### config.mk
export PLATFORM = asap7
export DESIGN_NAME = sn157_nibble_reader
export DESIGN_NICKNAME = d
export VERILOG_FILES = /design/src/rtl/sn157_nibble_reader.sv
export SDC_FILE = /design/constraint.sdc
export NUM_CORES = 1
export LEC_CHECK = 0
export BUFFER_PORTS_ARGS = -buffer_cell BUFx4_ASAP7_75t_R
export CORE_UTILIZATION = 48
export CORNER = WC
export DETAILED_ROUTE_END_ITERATION = 7
export GPL_ROUTABILITY_DRIVEN = 0
export PLACE_DENSITY = 0.82
export SYNTH_ARGS = -nofsm -noshare
export SYNTH_HDL_FRONTEND = slang
export SYNTH_SLANG_ARGS = --single-unit
### constraint.sdc
# times in ps, capacitances in fF
create_clock -name clk -period 410 [get_ports clk]
set_clock_uncertainty 5 [all_clocks]
set_input_delay 82 -clock clk [delete_from_list [all_inputs] [get_ports clk]]
set_output_delay 82 -clock clk [all_outputs]
set_load 2 [all_outputs]
### src/rtl/sn157_nibble_reader.sv
// Purpose: reads one byte through an external SN74XX157 quad 2:1 mux as two nibbles (A then B).
// Latency: valid pulses 2*SETTLE edges after the edge that accepts start; one byte per 2*SETTLE+1 cycles when start is held.
// Backpressure: none; start is taken only in IDLE and dropped while busy, and data/valid are not held back by any consumer.
`timescale 1ns/1ps

module sn157_nibble_reader #(
  parameter int SETTLE = 1
) (
  input  logic       clk,
  input  logic       rst,
  input  logic       start,
  input  logic [3:0] mux_y,
  output logic       sel,
  output logic       str,
  output logic       busy,
  output logic [7:0] data,
  output logic       valid
);

  // Reload value for the settle counter; a window of SETTLE cycles counts SETTLE-1 down to 0.
  localparam logic [3:0] CNT_INIT = 4'(SETTLE - 1);

  typedef enum logic [1:0] {
    IDLE  = 2'd0,
    SEL_A = 2'd1,
    SEL_B = 2'd2
  } state_t;

  state_t     state, state_n;
  logic [3:0] cnt, cnt_n;
  logic [3:0] lo, lo_n;
  logic       sel_n, str_n, busy_n, valid_n;
  logic [7:0] data_n;

  // State and every output are registered; reset parks the mux disabled with select on A.
  always_ff @(posedge clk) begin
    if (rst) begin
      state <= IDLE;
      cnt   <= 4'd0;
      lo    <= 4'd0;
      sel   <= 1'b0;
      str   <= 1'b1;
      busy  <= 1'b0;
      data  <= 8'h00;
      valid <= 1'b0;
    end else begin
      state <= state_n;
      cnt   <= cnt_n;
      lo    <= lo_n;
      sel   <= sel_n;
      str   <= str_n;
      busy  <= busy_n;
      data  <= data_n;
      valid <= valid_n;
    end
  end

  // Next-state and next-output logic; nibbles are sampled only on the last cycle of each select window.
  always_comb begin
    state_n = state;
    cnt_n   = cnt;
    lo_n    = lo;
    sel_n   = sel;
    str_n   = str;
    busy_n  = busy;
    data_n  = data;
    valid_n = 1'b0;
    case (state)
      IDLE: begin
        if (start) begin
          state_n = SEL_A;
          sel_n   = 1'b0;
          str_n   = 1'b0;
          busy_n  = 1'b1;
          cnt_n   = CNT_INIT;
        end
      end
      SEL_A: begin
        if (cnt != 4'd0) begin
          cnt_n = cnt - 4'd1;
        end else begin
          // Strobe stays low across the A->B switch so the mux never glitches to disabled mid-read.
          lo_n    = mux_y;
          state_n = SEL_B;
          sel_n   = 1'b1;
          cnt_n   = CNT_INIT;
        end
      end
      SEL_B: begin
        if (cnt != 4'd0) begin
          cnt_n = cnt - 4'd1;
        end else begin
          data_n  = {mux_y, lo};
          valid_n = 1'b1;
          str_n   = 1'b1;
          busy_n  = 1'b0;
          sel_n   = 1'b0;
          state_n = IDLE;
        end
      end
      default: begin
        state_n = IDLE;
        str_n   = 1'b1;
        busy_n  = 1'b0;
        sel_n   = 1'b0;
      end
    endcase
  end

endmodule

==> results of run 1 <==
==> power breakdown <==
part,leakage [nW],switching [mW],internal (mW)
clock network,12.7,0.0153,0.0250
registers,56.0,0.00199,0.0523
logic,164,0.00894,0.00997
total,233,0.0262,0.0873
==> worst max-delay path: stages (launching register included) <==
cell and delay, ps:
DFFHQNx1 131, INVx2 48, BUFx4 56
==> flip-flops by register name, indices dropped and copies added, names as in the netlist <==
register / flops
busy: 1
data: 8
sel: 1
str: 1
cnt: 4
lo: 4
state: 1
valid: 1
==> layout by cell type (no fill, tap or decap) <==
| cell type | count |
|---|---|
| INVx1 | 16 |
| AO32x1 | 1 |
| OA211x2 | 14 |
| NOR2x1 | 4 |
| AND5x1 | 1 |
| NOR3x1 | 1 |
| BUFx4 | 18 |
| AND3x1 | 2 |
| AO22x1 | 1 |
| INVx2 | 1 |
| BUFx2 | 6 |
| NAND2x1 | 9 |
| OAI21x1 | 2 |
| OR2x2 | 4 |
| OA21x2 | 3 |
| DFFHQNx1 | 21 |
| AOI21x1 | 3 |
| XNOR2x2 | 1 |
| OR3x1 | 3 |
| AND2x2 | 2 |
| BUFx24 | 1 |
| AO21x1 | 3 |
| NAND3x1 | 2 |
| AND4x1 | 1 |
| AND3x4 | 1 |
==> logic make-up after synthesis <==
family	after synthesis	synth area share (%)
xor+xnor	1	1.055
compound gates	27	19.94
buf+inv	39	18.98
simple gates	30	19.75
flops	21	40.27
==> path summary, 6_finish.rpt <==
| kind | startpoint | end | cells after the start |
|---|---|---|---|
| min reg2reg | cnt[3] | cnt[3] | 2 |
| max | sel | sel | 2 |
| min | rst | sel | 2 |
| max reg2reg | cnt[2] | lo[2] | 4 |
==> stage by stage <==
| step | std cells | area, um^2 | hold slack (ps) | total power [mW] | setup slack [ps] |
|---|---|---|---|---|---|
| after floorplan | 118 | 15.21 | 96.15 | 0.07348 | 35.17 |
| after global placement | 157 | 16.30 | 98.44 | 0.07521 | 66.83 |
| after detailed placement | 157 | 16.30 | 104.9 | 0.07542 | 59.18 |
| after CTS | 161 | 16.96 | 25.90 | 0.1144 | 16.23 |
| after global routing | 161 | 16.96 | 21.47 | 0.1169 | 0.7004 |
| final | 161 | 16.96 | 26.95 | 0.1138 | 15.54 |
==> routing by layer <==
layer,GRT usage [%],share of wire [%],vias up
M1,-,-,378
M2,10.86,43,470
M5,2.670,4.1,0
M7,0,0,-
M6,0,0,0
M3,9.169,46,49
M4,1.413,5.9,15
==> layout make-up <==
type,count,area share (%)
flip-flops and latches,21,36.11
inverters,17,4.471
multi-input cells,58,36.54
repair buffers,21,12.12
well taps,40,6.879
clock buffers,4,3.869
==> reports/metrics.cfg, run 1 <==
[final_layout]
fin_util_pct=56.46
final_layout_size_suffix_gt1_share_pct=42.15
num-nets-final=129
seq_area_um2=6.124
multi_input_area_um2=6.197
num_antenna_cells=0
area_growth_pct=11.50
fillers=156

[cts]
path_clk_slew_ps=60
cts_buffers=3
postCtsHoldBufs=0
cts_resized=0
cts.sinks=21
clock_path_buffers=2
clkLatencyLatePin_ps=72
h-tree-depth=1
cts_setup_buffers=0
cts_root_buf=BUFx2
cts_tree=built

[pwr]
power_density_nw_per_um2=6709
ir_drop_mv=4.414
leakage_nw=232.7

[sta]
rsz0062_at_grt=no
setup-tns-final_ps=0
slew_headroom_pct=57.95
setup_viol=0
hold_violations=0
fmaxAchievable_ghz=2.535
tightest_slew_ps=134.6
finalCritPeriodShare_pct=96.21
slew_violations=0
fin_crit_ps=394.5

[logic_synthesis]
async_flop_share_pct=0
yosysTopAreaCellShare_pct=40.27
synth_cell_types=27
synthTopCellsByCount=21 x DFFHQNx1, 16 x BUFx2, 16 x INVx1, 14 x OA211x2, 9 x NAND2x1
synth_area_leaders=DFFHQNx1 40%, OA211x2 11%, BUFx2 7.7%
yosysMostFrequentCell=DFFHQNx1
synth_flop_cell=DFFHQNx1
synth-seq-area-share_pct=40.27
synth_area_um2=15.21
synthesis.nets=125
synth-seq-cells=21
synthCells=118
syn_avg_cell_area_um2=0.1289
synth_area_leader_cell=DFFHQNx1
yosys_warnings=1

[job]
cap_violations=0

[detailed_routing]
wl_per_cell_um=1.360
first_pass_iters=3
wl_um=219
drc=0
num_vias=912
drtIter0Drc=32
wl_m3_um=101
drt-m2-wl_um=95
dr_wl_m4_um=13
via_per_inst=5.665
ant_nets=0

[global_route]
grt_start_max_net_pins=17
grt_pass1_wl_um=371
gr-total-overflow=0
grt_pass1_vias=885
grtUsageTotal_pct=4.898

[placed_design]
portBuffers=18
hpwl_um=161.1

[min_path]
min_path_type=in -> reg

[floorplan]
core_area_um2=30.03
die_h_um=7.628
start_util_pct=50.63
die-area_um2=58.19
ios=19
die_w_um=7.628
rows=20

[critical_path]
rrSetupSlack_ps=49
endpoint_kind=output pin
critPathMaxFanout=7
crit_required_ps=323
cp-start-kind=flop
worstPathArrival_ps=307
crit_type=reg -> out

[run_status]
status=completed

Power figures use the tool's default switching activity.
==> run 2: changes to the inputs <==
Settings changed: BUFFER_PORTS_ARGS -buffer_cell BUFx4_ASAP7_75t_R to -buffer_cell BUFx2_ASAP7_75t_R.
==> reports/metrics.cfg, run 2 (synthesized netlist as in run 1, its figures left out) <==
[final_layout]
seq_area_um2=6.124  ; unchanged
area_growth_pct=5.657
final_layout_size_suffix_gt1_share_pct=42.15  ; unchanged
num-nets-final=129  ; unchanged
largestRegisters=data (8), cnt (4), lo (4)
multi_input_area_um2=6.197  ; unchanged
regMostFlops=data
fillers=148  ; -5.1%
largest_reg_flops=8  ; unchanged
final_cell_mix=25 x BUFx2, 21 x DFFHQNx1, 16 x INVx1, 14 x OA211x2, 9 x NAND2x1
layout_commonest_cell=BUFx2
stdcell_count=161  ; unchanged
num_antenna_cells=0  ; unchanged
postLayoutCellArea_um2=16.07  ; -5.2%

[job]
cap_violations=0  ; unchanged

[sta]
fmaxAchievable_ghz=2.630  ; +3.8%
slew_headroom_pct=58.12  ; +0.17 points
finalCritPeriodShare_pct=92.73  ; -3.5 points
slew_violations=0  ; unchanged
tightest_slew_ps=134.0  ; -0.5361 ps
fin_crit_ps=380.2  ; -14.29 ps
rsz0062_at_grt=no
setup-tns-final_ps=0  ; unchanged
hold_violations=0  ; unchanged
setup_viol=0  ; unchanged

[pwr]
power.total_mw=0.09318  ; -18%
switching_share_pct=26.46  ; +3.4 points
ir_drop_mv=3.772  ; -15%
intPower_mw=0.06833  ; -22%
p_comb_share_pct=18.7  ; +1.9 points
switchingPower_mw=0.02465  ; -6.0%
leakage_nw=200.8  ; -14%
clockPowerShare_pct=23.0  ; -12 points
power_density_nw_per_um2=5799  ; -14%
pwr-share-seq_pct=58.3  ; +10 points

[global_route]
gr-usage-m3_pct=8.954  ; -0.22 points
grtUsageTotal_pct=4.765  ; -0.13 points
grt_pass1_vias=878  ; -0.79%
grt_pass1_wl_um=363  ; -2.2%
busiest_layer=M2
grt_start_max_net_pins=17  ; unchanged
use_m2_pct=10.24  ; -0.61 points
gr-total-overflow=0  ; unchanged
grt_util_m4_pct=2.332  ; +0.92 points

[detailed_routing]
num_vias=924  ; +1.3%
first_pass_iters=2  ; -1
drc=0  ; unchanged
ant_nets=0  ; unchanged
via_per_inst=5.739  ; +1.3%
wl_um=218  ; -0.46%
drtIter0Drc=34  ; +6.3%
wl_per_cell_um=1.354  ; -0.46%

[cts]
cts.sinks=21  ; unchanged
cts_buffers=3  ; unchanged
clkLatencyLatePin_ps=68  ; -3 ps
cts_setup_buffers=0  ; unchanged
cts_tree=built
clock_path_buffers=2  ; unchanged
cts_resized=0  ; unchanged
path_clk_slew_ps=54  ; -7 ps
h-tree-depth=1  ; unchanged
cts_root_buf=BUFx2
postCtsHoldBufs=0  ; unchanged

[floorplan]
rows=20  ; unchanged
core_area_um2=30.03  ; unchanged
start_util_pct=50.63  ; unchanged
die_h_um=7.628  ; unchanged
die_w_um=7.628  ; unchanged
ios=19  ; unchanged
die-area_um2=58.19  ; unchanged

[critical_path]
worstPathArrival_ps=293  ; -14 ps
crit_type=reg -> out
crit_required_ps=323  ; about the same
endpoint_kind=output pin
cp-start-kind=flop
critPathMaxFanout=7  ; unchanged

[placed_design]
portBuffers=18  ; unchanged
hpwl_um=159.8  ; -0.81%
placed_area_um2=15.78  ; -3.2%
place_inst=157  ; unchanged

[min_path]
min_path_type=in -> reg

[run_status]
status=completed

-- run 2: final cells by class --
class,count,share of cell area (%)
clock buffer,4,1.815
multi-input combinational,58,38.57
inverter,17,4.719
sequential,21,38.11
tap,40,7.260
timing repair buffer,21,9.528
-- run 2: layer usage --
metal,vias to the layer above,share of wire (%),routed length (um)
M5,0,4.1,9
M6,0,0,0
M3,44,47,103
M7,-,0,0
M1,378,-,-
M4,11,8.7,19
M2,491,39,86
-- run 2: critical path: stages, from the launching register on --
cell      delay (ps)
DFFHQNx1         130
INVx2             48
BUFx2             46
-- run 2: power by group through the flow --
stage	Clock [mW]	Sequential (mW)	Combinational, mW
after floorplan	0	0.0558	0.0176
after global placement	0	0.0564	0.0171
after detailed placement	0	0.0564	0.0174
after CTS	0.0217	0.0543	0.0175
after global routing	0.0229	0.0546	0.0184
final	0.0214	0.0543	0.0175
-- run 2: per-stage QoR --
step	utilization [%]	hold slack [ps]	worst slack [ps]
finish	53.50	32.50	29.82
floorplan	-	96.15	35.17
global route	53.50	31.24	17.60
detailed placement	52.52	102.2	60.52
CTS	53.50	31.53	29.00
global placement	52.52	98.33	66.92
-- run 2: final timing paths --
kind,slack (ps),cells past startpoint,end,startpoint
setup reg to reg,52,4,lo[2],cnt[2]
hold reg to reg,103,2,cnt[3],cnt[3]
setup / recovery,30,2,sel,sel
hold / removal,32,2,sel,rst
==> run 3: changes to the inputs <==
Settings changed: ABC_AREA set to 1, PLACE_DENSITY 0.82 to 0.81.
Clock period 410 ps to 360 ps, I/O delays scaled along.
==> reports/metrics.cfg, run 3 <==
[global_route]
grt_pass1_wl_um=399  ; +9.9%
grt_start_max_net_pins=17  ; unchanged
gr-total-overflow=0  ; unchanged
grt_pass1_vias=976  ; +11%
grtUsageTotal_pct=5.141  ; +0.38 points

[detailed_routing]
first_pass_iters=3  ; +1
num_vias=937  ; +1.4%
ant_nets=0  ; unchanged
wl_per_cell_um=1.169  ; -14%
drc=0  ; unchanged
via_per_inst=4.958  ; -14%
drtIter0Drc=12  ; -65%
wl_um=221  ; +1.4%

[job]
cap_violations=0  ; unchanged

[logic_synthesis]
synth-compound-area-share_pct=19.73  ; -0.21 points
synth_area_leaders=DFFHQNx1 37%, OAI21x1 11%, NOR2x2 8.0%
synthCells=125  ; +5.9%
synth_fa_ha_area_share_pct=0  ; unchanged
yosysTopAreaCellShare_pct=37.33  ; -2.9 points
synth_area_leader_cell=DFFHQNx1
synthXorXnorAreaFrac_pct=2.933  ; +1.9 points
synth_area_um2=16.40  ; +7.9%
synth-seq-area-share_pct=37.33  ; -2.9 points
async_flop_share_pct=0  ; unchanged
synth-seq-cells=21  ; unchanged
synth_flop_cell=DFFHQNx1
syn_avg_cell_area_um2=0.1312  ; +1.8%
yosysMostFrequentCell=INVx1
synthSimpleGateAreaFrac_pct=29.07  ; +9.3 points
synth_comb_area_leader=simple AND/OR/NAND/NOR gates
synthesis.nets=132  ; +5.6%
synthTopCellsByCount=23 x INVx1, 21 x DFFHQNx1, 15 x OAI21x1, 10 x AND2x2
synth_cell_types=22  ; -19%
yosys_warnings=1  ; unchanged

[cts]
clock_path_buffers=2  ; unchanged
cts_resized=0  ; unchanged
path_clk_slew_ps=56  ; +3 ps
cts.sinks=21  ; unchanged
postCtsHoldBufs=0  ; unchanged
h-tree-depth=1  ; unchanged
cts_root_buf=BUFx2
cts_setup_buffers=0  ; unchanged
clkLatencyLatePin_ps=70  ; about the same
cts_tree=built
cts_buffers=3  ; unchanged

[floorplan]
die_h_um=7.845  ; +2.8%
start_util_pct=50.07  ; -0.57 points
die_w_um=7.845  ; +2.8%
die-area_um2=61.54  ; +5.8%
ios=19  ; unchanged
core_area_um2=32.76  ; +9.1%
rows=21  ; +5.0%

[final_layout]
largestRegisters=data (8), cnt (4), lo (4)
stdcell_count=189  ; +17%
largest_reg_flops=8  ; unchanged
fillers=173  ; +17%
num-nets-final=155  ; +20%
layout_commonest_cell=BUFx2
final_layout_size_suffix_gt1_share_pct=40.14  ; -2.0 points
final_cell_mix=24 x BUFx2, 23 x INVx1, 21 x DFFHQNx1, 15 x OAI21x1, 10 x AND2x2
num_antenna_cells=0  ; unchanged
regMostFlops=data
area_growth_pct=17.07

[sta]
worst_slack_ps=13.39  ; -16.44 ps
setup-tns-final_ps=0  ; unchanged
finalCritPeriodShare_pct=96.28
fmaxAchievable_ghz=2.885
tightest_slew_ps=130.3  ; -3.755 ps
hold_violations=0  ; unchanged
setup_viol=0  ; unchanged
slew_headroom_pct=59.29  ; +1.2 points
slew_violations=0  ; unchanged
rsz0062_at_grt=no
fin_crit_ps=346.6

[critical_path]
cp-start-kind=flop
critPathMaxFanout=5  ; -2
crit_required_ps=283  ; -40 ps
worstPathArrival_ps=270  ; -24 ps
crit_type=reg -> out
endpoint_kind=output pin

[placed_design]
portBuffers=18  ; unchanged
place_inst=183  ; +17%
preCtsSetupSlack_ps=14.84  ; -45.68 ps
hpwl_um=180.8  ; +13%

[pwr]
power_density_nw_per_um2=6821  ; +18%
power.total_mw=0.1310  ; +41%
leakage_nw=232.3  ; +16%
ir_drop_mv=4.463  ; +18%

[min_path]
min_path_type=in -> reg

[run_status]
status=completed

## run 3: cell count changes after synthesis, moves of 4 or more
| cell | change |
|---|---|
| OAI21x1 | +13 |
| AND2x2 | +8 |
| AOI21x1 | +6 |
| BUFx2 | -14 |
| NOR2x2 | +9 |
| NAND2x1 | -5 |
| INVx1 | +7 |
| NAND2x2 | +5 |
| NOR2x1 | +4 |
| OA211x2 | -14 |
## run 3: final cells by class
cell class              count  area (um^2)  share of cell area [%]
well taps                  42        1.225                   6.378
multi-input cells          73        8.486                   44.19
inverters                  26        1.181                   6.150
repair buffers             23        1.764                   9.188
clock buffers               4       0.4228                   2.202
flip-flops and latches     21        6.124                   31.89
## run 3: worst paths after layout
check | startpoint | to | slack [ps] | depth (start not counted)
worst min-delay path | mux_y[3] | lo[3] | 26 | 3
worst max-delay path | sel | sel | 13 | 2
worst min register to register | busy | busy | 91 | 3
worst max register to register | cnt[1] | data[7] | 26 | 6
## run 3: power by group
part	internal, mW	total [mW]	switching [mW]
Combinational	0.0155	0.0347	0.0190
Clock	0.0158	0.0323	0.0165
Sequential	0.0614	0.0639	0.00244
Total	0.0928	0.131	0.0380
## run 3: metrics by stage
step / util [%] / hold slack (ps) / cell area [um^2]
6_report: 58.61 / 26.32 / 19.20
4_1_cts: 57.90 / 24.80 / 18.97
2_1_floorplan: - / 76.89 / 16.40
5_1_grt: 58.61 / 22.66 / 19.20
3_3_place_gp: 56.61 / 87.90 / 18.55
3_5_place_dp: 56.61 / 92.14 / 18.55
## run 3: per-layer routing
metal  share of wire, %  wire [um]  track usage [%]  up-vias
M5                  3.2          7            1.081        0
M4                  7.7         17            2.917       10
M3                   48        107            10.80       26
M6                    0          0                0        0
M1                    -          -                -      420
M7                    0          0                0        -
M2                   39         87            10.34      481
## run 3: kinds of logic after synthesis
family / Yosys count
XOR/XNOR: 3
AND/OR/NAND/NOR: 42
AO/OA/AOI/OAI: 28
flip-flops: 21
buffers and inverters: 31
## run 3: worst max-delay path: stages, from the launching register on
cell and delay [ps]:
DFFHQNx1 119, INVx2 39, BUFx2 42
